<file path="src/rtl/pipe_stage_skid_pkg.sv">
// Shared definitions for valid/ready pipeline stages: state encoding of the
// two-entry skid stage and default payload/control widths per pipe boundary.
package pipe_stage_skid_pkg;

  typedef enum logic [1:0] {
    EMPTY   = 2'd0,
    ONE     = 2'd1,
    FULL    = 2'd2,
    ILLEGAL = 2'd3
  } skid_state_e;

  localparam int unsigned F2D_DATA_W = 64;
  localparam int unsigned F2D_CTRL_W = 3;
  localparam int unsigned D2X_DATA_W = 64;
  localparam int unsigned D2X_CTRL_W = 3;
  localparam int unsigned X2M_DATA_W = 64;
  localparam int unsigned X2M_CTRL_W = 3;
  localparam int unsigned M2W_DATA_W = 64;
  localparam int unsigned M2W_CTRL_W = 3;

endpackage

</file>
<file path="src/rtl/pipe_stage_skid_sat_counter.sv">
// Saturating up-counter with synchronous clear (clear wins over increment).
module sat_counter #(
  parameter int unsigned CNT_W = 16
) (
  input  logic             clk_i,
  input  logic             rst_ni,
  input  logic             inc_i,
  input  logic             clr_i,
  output logic [CNT_W-1:0] cnt_o
);

  logic [CNT_W-1:0] cnt_q, cnt_d;

  always_comb begin
    cnt_d = cnt_q;
    if (clr_i) begin
      cnt_d = '0;
    end else if (inc_i && (cnt_q != {CNT_W{1'b1}})) begin
      cnt_d = cnt_q + CNT_W'(1);
    end
  end

  always_ff @(posedge clk_i or negedge rst_ni) begin
    if (!rst_ni) begin
      cnt_q <= '0;
    end else begin
      cnt_q <= cnt_d;
    end
  end

  assign cnt_o = cnt_q;

endmodule

</file>
<file path="src/rtl/pipe_stage_skid.sv">
// Pipeline-stage register with valid/ready handshake, 2-entry skid buffer,
// bubble-inserting flush and a saturating stall-cycle counter.
//
// state | meaning
// EMPTY | no entry held; outputs are a bubble
// ONE   | main register holds the output entry
// FULL  | main drives output, skid holds the next entry; in_ready=0
module pipe_stage_skid
  import pipe_stage_skid_pkg::*;
#(
  parameter int unsigned DATA_W = 64,
  parameter int unsigned CTRL_W = 3,
  parameter int unsigned CNT_W  = 16
) (
  input  logic              clk,
  input  logic              rst,
  input  logic              in_valid,
  output logic              in_ready,
  input  logic [DATA_W-1:0] in_data,
  input  logic [CTRL_W-1:0] in_ctrl,
  input  logic              flush,
  output logic              out_valid,
  input  logic              out_ready,
  output logic [DATA_W-1:0] out_data,
  output logic [CTRL_W-1:0] out_ctrl,
  output logic [CNT_W-1:0]  stall_cnt,
  input  logic              stall_clr
);

  skid_state_e       state_q, state_d;
  logic [DATA_W-1:0] main_data_q, main_data_d;
  logic [CTRL_W-1:0] main_ctrl_q, main_ctrl_d;
  logic [DATA_W-1:0] skid_data_q, skid_data_d;
  logic [CTRL_W-1:0] skid_ctrl_q, skid_ctrl_d;
  logic              push, pop;

  // Handshake outputs come straight from state flops: no out_ready path.
  assign in_ready  = (state_q == EMPTY) || (state_q == ONE);
  assign out_valid = (state_q == ONE) || (state_q == FULL);
  assign out_data  = main_data_q;
  assign out_ctrl  = main_ctrl_q;

  assign push = in_valid && in_ready;
  assign pop  = out_valid && out_ready;

  always_comb begin
    state_d     = state_q;
    main_data_d = main_data_q;
    main_ctrl_d = main_ctrl_q;
    skid_data_d = skid_data_q;
    skid_ctrl_d = skid_ctrl_q;

    if (flush) begin
      state_d     = EMPTY;
      main_ctrl_d = '0;
    end else begin
      unique case (state_q)
        EMPTY: begin
          if (push) begin
            state_d     = ONE;
            main_data_d = in_data;
            main_ctrl_d = in_ctrl;
          end
        end
        ONE: begin
          if (push && pop) begin
            main_data_d = in_data;
            main_ctrl_d = in_ctrl;
          end else if (push) begin
            state_d     = FULL;
            skid_data_d = in_data;
            skid_ctrl_d = in_ctrl;
          end else if (pop) begin
            // Bubble is written into the register so out_ctrl is 0 on its own.
            state_d     = EMPTY;
            main_ctrl_d = '0;
          end
        end
        FULL: begin
          if (pop) begin
            state_d     = ONE;
            main_data_d = skid_data_q;
            main_ctrl_d = skid_ctrl_q;
          end
        end
        default: begin
          state_d     = EMPTY;
          main_ctrl_d = '0;
        end
      endcase
    end
  end

  always_ff @(posedge clk or negedge rst) begin
    if (!rst) begin
      state_q     <= EMPTY;
      main_data_q <= '0;
      main_ctrl_q <= '0;
      skid_data_q <= '0;
      skid_ctrl_q <= '0;
    end else begin
      state_q     <= state_d;
      main_data_q <= main_data_d;
      main_ctrl_q <= main_ctrl_d;
      skid_data_q <= skid_data_d;
      skid_ctrl_q <= skid_ctrl_d;
    end
  end

  sat_counter #(
    .CNT_W (CNT_W)
  ) u_stall_cnt (
    .clk_i  (clk),
    .rst_ni (rst),
    .inc_i  (out_valid && !out_ready),
    .clr_i  (stall_clr),
    .cnt_o  (stall_cnt)
  );

endmodule

</file>
<file path="config.mk">
export PLATFORM = asap7
export DESIGN_NAME = pipe_stage_skid
export DESIGN_NICKNAME = d
export VERILOG_FILES = /design/src/rtl/pipe_stage_skid_pkg.sv /design/src/rtl/pipe_stage_skid_sat_counter.sv /design/src/rtl/pipe_stage_skid.sv
export SDC_FILE = /design/constraint.sdc
export NUM_CORES = 1
export LEC_CHECK = 0
export ABC_AREA = 1
export BUFFER_PORTS_ARGS = -buffer_cell BUFx3_ASAP7_75t_R
export CORE_MARGIN = 2
export CORE_UTILIZATION = 40
export CORNER = BC
export DETAILED_ROUTE_END_ITERATION = 8
export PLACE_DENSITY = 0.66
export SLEW_MARGIN = 40
export SYNTH_ARGS = -nofsm -noshare
export SYNTH_HDL_FRONTEND = slang
export SYNTH_HIERARCHICAL = 1
export SYNTH_MINIMUM_KEEP_SIZE = 0
export SYNTH_SLANG_ARGS = --single-unit
</file>
<file path="constraint.sdc">
# times in ps, capacitances in fF
create_clock -name clk -period 400 [get_ports clk]
set_input_delay 40 -clock clk [delete_from_list [all_inputs] [get_ports clk]]
set_output_delay 40 -clock clk [all_outputs]
set_load 3 [all_outputs]
</file>
# After elaboration in Yosys (flattened, before gate mapping)
# Cells that the tools add are included.
totals:
  word_cells: 56
  reg_bits: 152
classes:
  muxes: 20
  bitwise_logic: 2
  n_reduce_logical: 15
  n_addsub: 1
  n_eq_ne: 12
op_table:
  columns: ["cell", "count"]
  rows:
  - ["two-way mux 64 bit", 3]
  - ["case mux 64 bit (3 select lines)", 1]
  - ["two-way mux 16 bit", 2]
  - ["two-way mux 3 bit", 6]
  - ["adder 16 x 1 -> 16 bit, second input constant", 1]
  - ["inequality test 16 bit, second input constant", 1]
  - ["two-way mux 2 bit", 6]
  - ["AND reduction 4 bit", 3]
  - ["inequality test 3 bit, second input constant", 3]
  - ["case mux 3 bit (3 select lines)", 1]
  - ["inequality test 4 x 3 -> 1 bit, second input constant", 2]
  - ["case mux 2 bit (3 select lines)", 1]
  - ["logical AND 1 bit", 5]
  - ["AND reduction 5 bit", 1]
  - ["inequality test 2 bit, second input constant", 2]
  - ["inequality test 4 bit, second input constant", 1]
  - ["nonzero test 3 bit", 1]
  - ["== test 2 x 1 -> 1 bit, second input constant", 1]
  - ["== test 2 bit, second input constant", 1]
  - ["zero test 2 bit", 1]
  - ["logical OR 1 bit", 2]
  - ["inequality test 2 x 1 -> 1 bit, second input constant", 1]
  - ["NOT 1 bit", 2]
  - ["nonzero test 2 bit", 1]
  - ["zero test 1 bit", 1]

# Longest topological paths before layout
# Gate-level depths: netlist (run 1).
logic_depth:
  word_depth: 8
  depth_mapped: 9
  depth_no_buf: 7

# Modules after synthesis
# Netlist (run 1), hierarchy kept.
by_module_without_submodules:
  columns: ["module", "n_inst", "area_each_um2", "cells_each"]
  rows:
  - ["pipe_stage_skid", 1, 121.422, 765]
  - ["sat_counter", 1, 17.860, 145]

# Least setup slack after synthesis (run 1)
# Ideal clock, no wire load.
synth_path:
  path_kind: "reg-to-reg"
  from: "reg state_q[1]"
  to: "reg u_stall_cnt.cnt_q[4], in the netlist u_stall_cnt/cnt_o[4]"
  path_stages_with_launch: 9
  t_arrival_ps: 197.2
  setup_slack_ps: 188.2
  n_path_buf: 1
  setup_ps: 14.6
  period_less_slack_ps: 211.8
  cell_sequence: "DFFASRHQNx1 > BUFx6f > XOR2x2 > AND2x2 > INVx1 > AOI21x1 > INVx1 > OAI21x1 > AND2x2"
synth_between:
  elab_chain_len: 5
  word_cells_on_any_way: 6
  cone_classes: "eq/ne (2); reduce/logical (4)"
synth_rtl:
  columns: ["element", "line_no", "source"]
  rows:
  - ["start, declared", "pipe_stage_skid.sv:30", "skid_state_e state_q, state_d;"]
  - ["start signal, assigned", "pipe_stage_skid.sv:102", "state_q <= state_d;"]
  - ["== test 2 x 1 -> 1 bit or == test 2 bit (tied branches)", "pipe_stage_skid.sv:39", "assign out_valid = (state_q == ONE) || (state_q == FULL);"]
  - ["logical OR 1 bit *", "pipe_stage_skid.sv:39", null]
  - ["named net out_valid", "pipe_stage_skid.sv:22", "output logic out_valid,"]
  - ["logical AND 1 bit *", "pipe_stage_skid.sv:115", ".inc_i (out_valid && !out_ready),"]
  - ["logical AND 1 bit *", "pipe_stage_skid_sat_counter.sv:18", "end else if (inc_i && (cnt_q != {CNT_W{1'b1}})) begin"]
  - ["nonzero test 2 bit (no line) *", null, null]
  - ["end signal, assigned", "pipe_stage_skid_sat_counter.sv:27", "cnt_q <= cnt_d;"]
  - ["end, declared", "pipe_stage_skid_sat_counter.sv:12", "logic [CNT_W-1:0] cnt_q, cnt_d;"]
# The timed path passes the listed nets; every way through them passes the cells marked *.
# A chain may end at the register's enable or synchronous reset.

# Final worst setup path (run 1)
layout_path:
  from: "reg state_q[1]"
  to: "reg main_data_q[11], in the netlist out_data[11]"
layout_between:
  elab_chain_len: 6
  word_cells_on_any_way: 14
  cone_classes: "eq/ne (5); mux (1); reduce/logical (8)"
layout_rtl:
  columns: ["element", "line_no", "source"]
  rows:
  - ["== test 2 x 1 -> 1 bit (tied with other cells)", "pipe_stage_skid.sv:38, pipe_stage_skid.sv:39, pipe_stage_skid.sv:57", null]
  - ["logical OR 1 bit (on tied branches)", "pipe_stage_skid.sv:38, pipe_stage_skid.sv:39", null]
  - ["logical AND 1 bit (on tied branches)", "pipe_stage_skid.sv:43, pipe_stage_skid.sv:44", null]
  - ["logical AND 1 bit", "pipe_stage_skid.sv:66", "if (push && pop) begin"]
  - ["inequality test 2 x 1 -> 1 bit (no line)", null, null]
  - ["AND reduction 5 bit (no line)", null, null]
  - ["end signal, assigned", "pipe_stage_skid.sv:103", "main_data_q <= main_data_d;"]
  - ["end, declared", "pipe_stage_skid.sv:31", "logic [DATA_W-1:0] main_data_q, main_data_d;"]
# Several ways; a longest one is shown, not always the timed one.

==> run_results.csv, run 1 <==
group,metric,value,unit
run_status,outcome,"completed",
floorplanning,placement_rows,68,
timing,final-max-slew-violation-count,0,
timing,rsz0062_at_grt,"false",
grt,grt_pass1_vias,8806,
drt,detail_route.wirelength.m2,1122,um
grt,grt_start_max_net_pins,65,
clock_tree,cts_repair_resize_count,0,
floorplanning,die_width,22.66,um
timing,relSlewSlack,0.3977,
drt,drtIter0Drc,171,
setup_path,timing.critical_path.buf_inv,2,
clock_tree,cts_tree,"done",
drt,drt.antenna.violating_nets,0,
setup_path,critPathArrivalTime,346,ps
timing,final_hold_viol_count,0,
clock_tree,clock_sinks,152,
timing,worst_slew_pin_slew,192.7,ps
finish,drive_gt1_frac,0.3145,
clock_tree,cts-root-buf,"BUFx4_ASAP7_75t_R",
yosys,synth.yosys.seq_area_share,0.4137,
drt,wl_per_cell,1.934,um
finish,antennaDiodeCount,0,
clock_tree,inserted_clock_buffers,17,
setup_path,critical_path_peak_fanout,36,
floorplanning,initial_core_utilization,0.4084,
power,worst_ir_drop_vdd,3.986,mV
setup_path,crit_path_start_kind,"flip-flop",
timing,final-setup-viol-count,0,
setup_path,timing.critical_path.cells,"AND2x4 > NAND2x2 > AND2x4 > INVx3 > BUFx6f > OAI21x1 > NAND2x2",
place,port_buffers,157,
finish,layout.nets,1389,
clock_tree,worst_skew_pair.late_latency,65,ps
place,place_hpwl,2064,um
power,powerDensity,16810,nW/um2
yosys,synth_area_per_cell,0.1531,um2
drt,wl_m3,1399,um
yosys,netlist_area,139.3,um2
yosys,synth.lib_cells_used.distinct,29,
power,p_leak,0.08701,uW
yosys,postSynthCellCount,910,
floorplanning,floorplan.die_area,513.5,um2
finish,finish.utilization,0.5044,
worst_hold_path,min_path_type,"input port to flip-flop",
drt,drt_pre_antenna_iters,3,
yosys,flip_flop_and_latch_count_after_synthesis,152,
floorplanning,top_level_ports,158,
floorplanning,die_height,22.66,um
timing,fmax,3464,MHz
finish,layout_common_cells,"OAI21x1_ASAP7_75t_R (219), NAND2x1_ASAP7_75t_R (172), BUFx3_ASAP7_75t_R (167)",
clock_tree,clock_pin_slew_of_the_registers_on_the_worst_case_setup_and_hold_paths,14,ps
drt,wirelength,2833,um
setup_path,timing.critical_path.required,457,ps
grt,grt_pass1_wl,4653,um
clock_tree,cts_setup_buffers,0,
timing,time_the_worst_path_needs_with_i_o_delays_and_setup,288.7,ps
drt,avgViaCountPerCell,6.267,
setup_path,criticalPathCategory,"flip-flop to flip-flop",
yosys,ys.warnings.count,33,
setup_path,worst_path_largest_cell_delay,70,ps
timing,min_period_over_period,0.7218,
setup_path,timing.critical_path.slowest_stage_cell,"DFFASRHQNx1_ASAP7_75t_R",
finish,area_delta_synth_final,23.52,%
setup_path,kind_of_cell_adding_the_most_delay_to_the_critical_path,"simple AND/OR/NAND/NOR gates",
drt,remaining_drc_errors,0,
drt,detailroute.wirelength.m4,194,um
timing,finalClockSkew,4.367,ps
clock_tree,cts-root-to-sink-buffers,2,
place,place_congestion,0.5527,
setup_path,worst_setup_path_end_kind,"flip-flop",
drt,vias,9181,
clock_tree,cts.hold.buffers_added,111,
timing,setup_tns,0,ps
finish,most_common_cell_after_layout_fill_and_taps_aside,"OAI21x1_ASAP7_75t_R",
grt,grt_use_total,0.07004,
clock_tree,number_of_h_tree_levels,4,
floorplanning,coreArea,341.1,um2
grt,grt-ovfl-total,0,
flow_run,maxCapViolations,0,
==> per-stage QoR <==
| step | hold WS, ps | area [um2] | power (uW) | setup WS, ps | instances |
|---|---|---|---|---|---|
| CTS | 0.001311 | 171.6 | 2919 | 114.8 | 1459 |
| detailed placement | 39.45 | 158.3 | 2338 | 118.4 | 1316 |
| floorplan | 23.10 | 145.8 | 2070 | 188.2 | 1060 |
| global placement | 39.33 | 157.4 | 2318 | 121.3 | 1312 |
| finish | 3.039 | 172.0 | 2892 | 111.3 | 1465 |
| global route | 0.06657 | 172.0 | 3003 | 95.77 | 1465 |
==> area by class of cell <==
cell class              count  area (um2)
flip-flops and latches    152       57.62
well taps                 136       3.966
fillers                  1757       169.0
clock buffers              24       4.505
tie cells                 152       6.648
inverters                 101       4.578
repair buffers            298       25.53
clock inverters             8      0.7144
multi-input cells         594       68.48
==> Yosys cell counts <==
| cell type | count | area (um2) |
|---|---|---|
| NOR2x1_ASAP7_75t_R | 25 | 2.187 |
| AND4x1_ASAP7_75t_R | 1 | 0.1021 |
| AND3x1_ASAP7_75t_R | 3 | 0.2624 |
| OAI21x1_ASAP7_75t_R | 219 | 25.54 |
| OR2x2_ASAP7_75t_R | 3 | 0.2624 |
| BUFx2_ASAP7_75t_R | 11 | 0.8019 |
| TIEHIx1_ASAP7_75t_R | 2 | 0.08748 |
| NAND3x1_ASAP7_75t_R | 68 | 10.91 |
| BUFx12f_ASAP7_75t_R | 13 | 3.412 |
| AOI21x1_ASAP7_75t_R | 17 | 1.983 |
| DFFASRHQNx1_ASAP7_75t_R | 152 | 57.62 |
| INVx4_ASAP7_75t_R | 2 | 0.1750 |
| INVx2_ASAP7_75t_R | 1 | 0.05832 |
| BUFx6f_ASAP7_75t_R | 17 | 2.479 |
| AND2x2_ASAP7_75t_R | 4 | 0.3499 |
| NAND2x2_ASAP7_75t_R | 63 | 9.185 |
| INVx1_ASAP7_75t_R | 96 | 4.199 |
| BUFx3_ASAP7_75t_R | 17 | 1.487 |
| XOR2x2_ASAP7_75t_R | 4 | 0.6415 |
| BUFx4f_ASAP7_75t_R | 3 | 0.3499 |
| AO21x1_ASAP7_75t_R | 3 | 0.2624 |
| NOR2x2_ASAP7_75t_R | 4 | 0.5832 |
| AOI211x1_ASAP7_75t_R | 2 | 0.3499 |
| XOR2x1_ASAP7_75t_R | 1 | 0.1750 |
| INVx3_ASAP7_75t_R | 2 | 0.1458 |
| AND2x4_ASAP7_75t_R | 3 | 0.4374 |
| OR3x1_ASAP7_75t_R | 1 | 0.08748 |
| NAND2x1_ASAP7_75t_R | 172 | 15.05 |
| OA21x2_ASAP7_75t_R | 1 | 0.1021 |
==> worst paths after layout <==
path / from / to / slack (ps) / depth (start not counted)
max in group asynchronous: rst / skid_data_q[37] / 283 / 6
min in group asynchronous: rst / u_stall_cnt/cnt_o[8] / 14 / 4
hold reg to reg: skid_data_q[38] / skid_data_q[38] / 40 / 1
setup reg to reg: state_q[1] / out_data[11] / 111 / 7
hold / removal: in_data[8] / skid_data_q[8] / 3 / 4
setup / recovery: state_q[1] / out_data[11] / 111 / 7
==> power by group <==
part           internal, uW  switching [uW]
sequential              916             179
clock                   322             237
combinational           475             763
==> kinds of logic (layout without fill, tap and decap cells) <==
logic type	count (synthesis)	after routing	share of synthesized area
flops	152	152	0.4137
buf+inv	162	431	0.09411
simple gates	347	347	0.2829
compound gates	242	242	0.2028
other cells	2	152	0.0006281
xor+xnor	5	5	0.005862
==> registers in the layout (all words and copies together), names as in the netlist <==
name,count
out_ctrl,3
out_data,64
skid_ctrl_q,3
skid_data_q,64
state_q,2
u_stall_cnt/cnt_o,16
==> metal layers <==
layer	vias to the layer above	part of all wire	global-route usage
M1	3553	-	-
M2	5168	0.40	0.1588
M3	356	0.49	0.1391
M4	104	0.068	0.02245
M5	0	0.041	0.02166
M6	0	0	0
M7	-	0	0
==> tightest hold or removal path: stages <==
cell and delay (ps):
BUFx2_ASAP7_75t_R 11, BUFx3_ASAP7_75t_R 13, NAND2x1_ASAP7_75t_R 9, OAI21x1_ASAP7_75t_R 6
No activity file was read; power rests on OpenSTA's default activity.
==> run 2: changes to the inputs <==
Clock period 400 ps to 280 ps, I/O delays scaled along.
==> run_results.csv, run 2 (synthesis results as in run 1) <==
group,metric,value,unit
timing,min_period_over_period,0.8533,
drt,wl_per_cell,1.946,um
power,powerDensity,23640,nW/um2
setup_path,timing.critical_path.buf_inv,2,
floorplanning,coreArea,341.1,um2
place,place_hpwl,2107,um
setup_path,timing.critical_path.cells,"INVx4 > NAND2x2 > BUFx6f > NAND2x1 > OAI21x1 > NAND3x1 > NAND2x2",
finish,total_of_fill_cells_in_the_finished_design,1736,
worst_hold_path,min_path_type,"input port to flip-flop",
grt,grt_start_max_net_pins,44,
grt,grt_pass1_wl,4785,um
drt,detailroute.wirelength.m4,233,um
clock_tree,clock_pin_slew_of_the_registers_on_the_worst_case_setup_and_hold_paths,13,ps
setup_path,r2r_slack,41,ps
run_status,outcome,"completed",
floorplanning,die_height,22.66,um
place,dpl.cell_count,1324,
place,dp_worst_setup_slack,51.50,ps
timing,setup_tns,0,ps
clock_tree,cts-root-to-sink-buffers,2,
drt,avgViaCountPerCell,6.246,
clock_tree,clock_sinks,152,
timing,finalClockSkew,4.323,ps
grt,grt-ovfl-total,0,
finish,final-instance-count-excl-fill,1538,
timing,time_the_worst_path_needs_with_i_o_delays_and_setup,238.9,ps
drt,wl_m3,1502,um
floorplanning,placement_rows,68,
drt,drt_pre_antenna_iters,4,
setup_path,rr_startpoint,"state_q[1]",
drt,vias,9607,
clock_tree,number_of_h_tree_levels,4,
worst_hold_path,hold_start,"in_data[63]",
place,place_congestion,0.5516,
clock_tree,worst_skew_pair.late_latency,64,ps
timing,final-max-slew-violation-count,0,
clock_tree,inserted_clock_buffers,17,
finish,area_delta_synth_final,27.68,%
setup_path,critPathArrivalTime,288,ps
setup_path,worst_setup_path_end_kind,"flip-flop",
worst_hold_path,worst_min_delay_path_endpoint,"skid_data_q[63]",
drt,drtIter0Drc,170,
timing,worst_hold_slack,3.151,ps
floorplanning,die_width,22.66,um
setup_path,kind_of_cell_adding_the_most_delay_to_the_critical_path,"simple AND/OR/NAND/NOR gates",
setup_path,worst_r2r_path_depth,7,
drt,wirelength,2993,um
finish,layout_common_cells,"OAI21x1_ASAP7_75t_R (219), BUFx2_ASAP7_75t_R (184), NAND2x1_ASAP7_75t_R (172)",
timing,final_hold_viol_count,0,
clock_tree,cts_setup_buffers,0,
clock_tree,cts_tree,"done",
setup_path,timing.critical_path.required,329,ps
power,worst_ir_drop_vdd,6.560,mV
finish,layout.nets,1462,
drt,detail_route.wirelength.m2,1134,um
floorplanning,floorplan.die_area,513.5,um2
power,p_leak,0.09293,uW
worst_hold_path,worst_hold_path.num_cells,5,
clock_tree,cts-root-buf,"BUFx4_ASAP7_75t_R",
timing,final-setup-viol-count,0,
timing,post-route-worst-setup-slack,41.07,ps
timing,fmax,4185,MHz
finish,antennaDiodeCount,0,
timing,worst_slew_pin_slew,104.1,ps
finish,drive_gt1_frac,0.3502,
timing,relSlewSlack,0.6747,
setup_path,critical_path.most_common_cell,"NAND2x2_ASAP7_75t_R",
drt,highest_layer,"M5",
floorplanning,initial_core_utilization,0.4084,
setup_path,criticalPathCategory,"flip-flop to flip-flop",
grt,grt_use_total,0.07261,
drt,drt.antenna.violating_nets,0,
timing,rsz0062_at_grt,"false",
setup_path,worst_path_largest_cell_delay,70,ps
finish,most_common_cell_after_layout_fill_and_taps_aside,"OAI21x1_ASAP7_75t_R",
grt,grt_pass1_vias,9113,
floorplanning,top_level_ports,158,
setup_path,critical_path_peak_fanout,26,
setup_path,timing.critical_path.slowest_stage_cell,"DFFASRHQNx1_ASAP7_75t_R",
setup_path,crit-reg2reg-capture,"out_data[23]",
flow_run,maxCapViolations,0,
drt,remaining_drc_errors,0,
place,port_buffers,157,
setup_path,crit_path_start_kind,"flip-flop",
run 2: cell types whose count changed in the layout (fill, tap and decap cells not counted):
cell / previous run / this run
INVx4_ASAP7_75t_R: 5 / 7
BUFx6f_ASAP7_75t_R: 12 / 18
BUFx8_ASAP7_75t_R: 3 / 1
BUFx16f_ASAP7_75t_R: 2 / 0
INVx3_ASAP7_75t_R: 4 / 3
BUFx3_ASAP7_75t_R: 167 / 171
INVx5_ASAP7_75t_R: 3 / 0
BUFx12_ASAP7_75t_R: 2 / 5
BUFx2_ASAP7_75t_R: 119 / 184
CKINVDCx5p33_ASAP7_75t_R: 0 / 1
run 2: timing repair:
action	4_1_cts	5_1_grt
gates resized for setup	0	0
hold buffers	179	3
hold endpoints to repair	193	3
run 2: report_power, final:
part	switching (uW)	leakage [uW]	total, uW	internal, uW
logic	1100	0.0707	1800	697
clock network	343	0.00506	839	497
registers	256	0.0171	1560	1310
total	1700	0.0929	4200	2500
run 2: per-stage QoR:
| stage | total power [uW] | utilization | area [um2] |
|---|---|---|---|
| 3_3_place_gp | 3339 | 0.4658 | 158.9 |
| 4_1_cts | 4245 | 0.5208 | 177.6 |
| 6_report | 4205 | 0.5214 | 177.8 |
| 5_1_grt | 4362 | 0.5214 | 177.8 |
| 2_1_floorplan | 2957 | - | 145.8 |
| 3_5_place_dp | 3360 | 0.4658 | 158.9 |
run 2: cell type report:
cell class,instances,area [um2],share of cell area
multi-input combinational,594,68.48,0.3851
clock inverter,7,0.8311,0.004673
tie,152,6.648,0.03739
timing repair buffer,371,30.85,0.1735
tap,136,3.966,0.02230
clock buffer,25,4.855,0.02730
inverter,101,4.578,0.02574
sequential,152,57.62,0.3240
run 2: worst max path at each step:
| stage | endpoint | slack [ps] | startpoint | cells after the start |
|---|---|---|---|---|
| final | out_data[23] | 41 | state_q[1] | 7 |
| after global routing | out_data[26] | 38 | state_q[1] | 7 |
| after global placement | u_stall_cnt/cnt_o[1] | 53 | state_q[1] | 6 |
| after detailed placement | out_data[61] | 51 | state_q[1] | 7 |
| after CTS | out_data[58] | 48 | state_q[1] | 7 |
| after floorplan | u_stall_cnt/cnt_o[4] | 68 | state_q[1] | 8 |
run 2: routing by layer:
metal	track usage	up-vias
M3	0.1478	437
M4	0.02222	113
M1	-	3699
M5	0.02166	0
M2	0.1621	5358
M6	0	0
M7	0	-
run 2: worst register-to-register path, stage by stage, from the launching register on:
cell                     delay, ps
DFFASRHQNx1_ASAP7_75t_R         70
INVx4_ASAP7_75t_R               17
NAND2x2_ASAP7_75t_R             41
BUFx6f_ASAP7_75t_R              39
NAND2x1_ASAP7_75t_R             24
OAI21x1_ASAP7_75t_R              9
NAND3x1_ASAP7_75t_R             12
NAND2x2_ASAP7_75t_R             13
==> run 3: changes to the inputs <==
Settings changed: BUFFER_PORTS_ARGS -buffer_cell BUFx3_ASAP7_75t_R to unset, DONT_BUFFER_PORTS set to 1, PLACE_DENSITY 0.66 to 0.62.
==> run_results.csv, run 3 (synthesis results as in run 1) <==
group,metric,value,unit
power,worst_ir_drop_vdd,6.162,mV
grt,grt_start_max_net_pins,153,
setup_path,criticalPathCategory,"flip-flop to flip-flop",
grt,grt_pass1_wl,4545,um
worst_hold_path,worst_min_delay_path_endpoint,"out_data[49]",
finish,layout_common_cells,"BUFx2_ASAP7_75t_R (275), OAI21x1_ASAP7_75t_R (219), NAND2x1_ASAP7_75t_R (172)",
setup_path,rr_startpoint,"state_q[1]",
floorplanning,coreArea,341.1,um2
timing,final-setup-viol-count,0,
place,port_buffers,0,
timing,rsz0062_at_grt,"false",
timing,finalClockSkew,3.942,ps
floorplanning,placement_rows,68,
drt,drt.antenna.violating_nets,0,
timing,time_the_worst_path_needs_with_i_o_delays_and_setup,263.6,ps
run_status,outcome,"completed",
setup_path,r2r_slack,16,ps
floorplanning,top_level_ports,158,
place,place_hpwl,2022,um
setup_path,crit_path_start_kind,"flip-flop",
timing,relSlewSlack,0.5331,
timing,final_hold_viol_count,0,
floorplanning,die_width,22.66,um
floorplanning,floorplan.die_area,513.5,um2
place,dp_worst_setup_slack,30.82,ps
grt,grt_use_total,0.06883,
setup_path,crit-reg2reg-capture,"skid_data_q[2]",
power,p_leak,0.08923,uW
worst_hold_path,min_path_type,"input port to flip-flop",
clock_tree,worst_skew_pair.late_latency,64,ps
timing,final-max-slew-violation-count,0,
timing,setup_tns,0,ps
finish,most_common_cell_after_layout_fill_and_taps_aside,"BUFx2_ASAP7_75t_R",
flow_run,maxCapViolations,0,
timing,fmax,3794,MHz
grt,grt-ovfl-total,0,
finish,drive_gt1_frac,0.3207,
drt,avgViaCountPerCell,6.248,
timing,min_period_over_period,0.9414,
drt,drt_pre_antenna_iters,4,
timing,post-route-worst-setup-slack,16.42,ps
finish,final_area,171.7,um2
timing,worst_hold_slack,2.210,ps
finish,layout.nets,1401,
drt,vias,9229,
clock_tree,cts-root-to-sink-buffers,2,
floorplanning,initial_core_utilization,0.4084,
drt,remaining_drc_errors,0,
clock_tree,cts-root-buf,"BUFx4_ASAP7_75t_R",
clock_tree,number_of_h_tree_levels,4,
place,place_congestion,0.5423,
clock_tree,cts_tree,"done",
place,dpl_cell_area,145.1,um2
grt,grt_pass1_vias,8728,
setup_path,worst_r2r_path_depth,8,
clock_tree,inserted_clock_buffers,17,
clock_tree,clock_pin_slew_of_the_registers_on_the_worst_case_setup_and_hold_paths,12,ps
power,powerDensity,24060,nW/um2
finish,area_delta_synth_final,23.28,%
drt,wl_per_cell,1.934,um
setup_path,worst_setup_path_end_kind,"flip-flop",
finish,antennaDiodeCount,0,
timing,worst_slew_pin_slew,149.4,ps
floorplanning,die_height,22.66,um
worst_hold_path,hold_start,"in_data[49]",
setup_path,critPathArrivalTime,313,ps
clock_tree,clock_sinks,152,
drt,drtIter0Drc,178,
setup_path,timing.critical_path.required,329,ps
drt,wirelength,2856,um
worst_hold_path,worst_hold_path.num_cells,5,
finish,finish.utilization,0.5035,
setup_path,critical_path_peak_fanout,42,
## run 3: changes by cell type in the layout (fill, tap and decap cells not counted)
cell,change
BUFx12_ASAP7_75t_R,+1
BUFx2_ASAP7_75t_R,+91
INVx3_ASAP7_75t_R,+1
INVx5_ASAP7_75t_R,+2
BUFx16f_ASAP7_75t_R,+2
INVx4_ASAP7_75t_R,-4
BUFx8_ASAP7_75t_R,+1
BUFx3_ASAP7_75t_R,-152
BUFx6f_ASAP7_75t_R,-3
## run 3: report_power, final
part           leakage, uW  switching, uW  total [uW]  internal (uW)
clock              0.00524            333         853            519
sequential          0.0171            256        1570           1310
combinational       0.0669           1090        1710            627
total               0.0892           1670        4130           2460
## run 3: critical path, cell delays in order, from the launching register on
cell                     delay (ps)
DFFASRHQNx1_ASAP7_75t_R          64
INVx4_ASAP7_75t_R                15
NOR2x2_ASAP7_75t_R               13
AND4x2_ASAP7_75t_R               39
BUFx6f_ASAP7_75t_R               25
NAND2x1_ASAP7_75t_R              11
BUFx2_ASAP7_75t_R                19
OAI21x1_ASAP7_75t_R               5
BUFx2_ASAP7_75t_R                17
## run 3: cell type report
class | count | area (um2)
fill | 1691 | 169.3
multi-input combinational | 594 | 68.48
sequential | 152 | 57.62
timing repair buffer | 310 | 24.57
tie | 152 | 6.648
clock buffer | 26 | 5.088
inverter | 101 | 4.578
tap | 136 | 3.966
clock inverter | 6 | 0.7582
## run 3: metal layers
metal  vias up  routed length (um)  track usage
M4         118                 264      0.02851
M3         380                1433       0.1421
M6           0                   0            0
M7           -                   0            0
M1        3577                   -            -
M5           0                 136      0.02229
M2        5154                1021       0.1428
## run 3: worst max path at each step
stage	from	cells past startpoint	to	slack [ps]
after detailed placement	state_q[0]	7	out_data[13]	31
after CTS	state_q[0]	7	out_data[13]	27
final	state_q[1]	8	skid_data_q[2]	16
after global placement	state_q[0]	7	out_data[18]	35
after floorplan	state_q[1]	8	u_stall_cnt/cnt_o[4]	68
after global routing	state_q[1]	8	skid_data_q[2]	9
## run 3: per-stage QoR
stage	power, uW	cells
final	4131	1477
after global routing	4294	1477
after CTS	4159	1442
after detailed placement	3023	1169
after global placement	3006	1169
after floorplan	2957	1060
## run 3: timing repair
item,CTS,global route
setup buffers,0,0
endpoints found under the hold margin,304,66
hold buffers,241,33
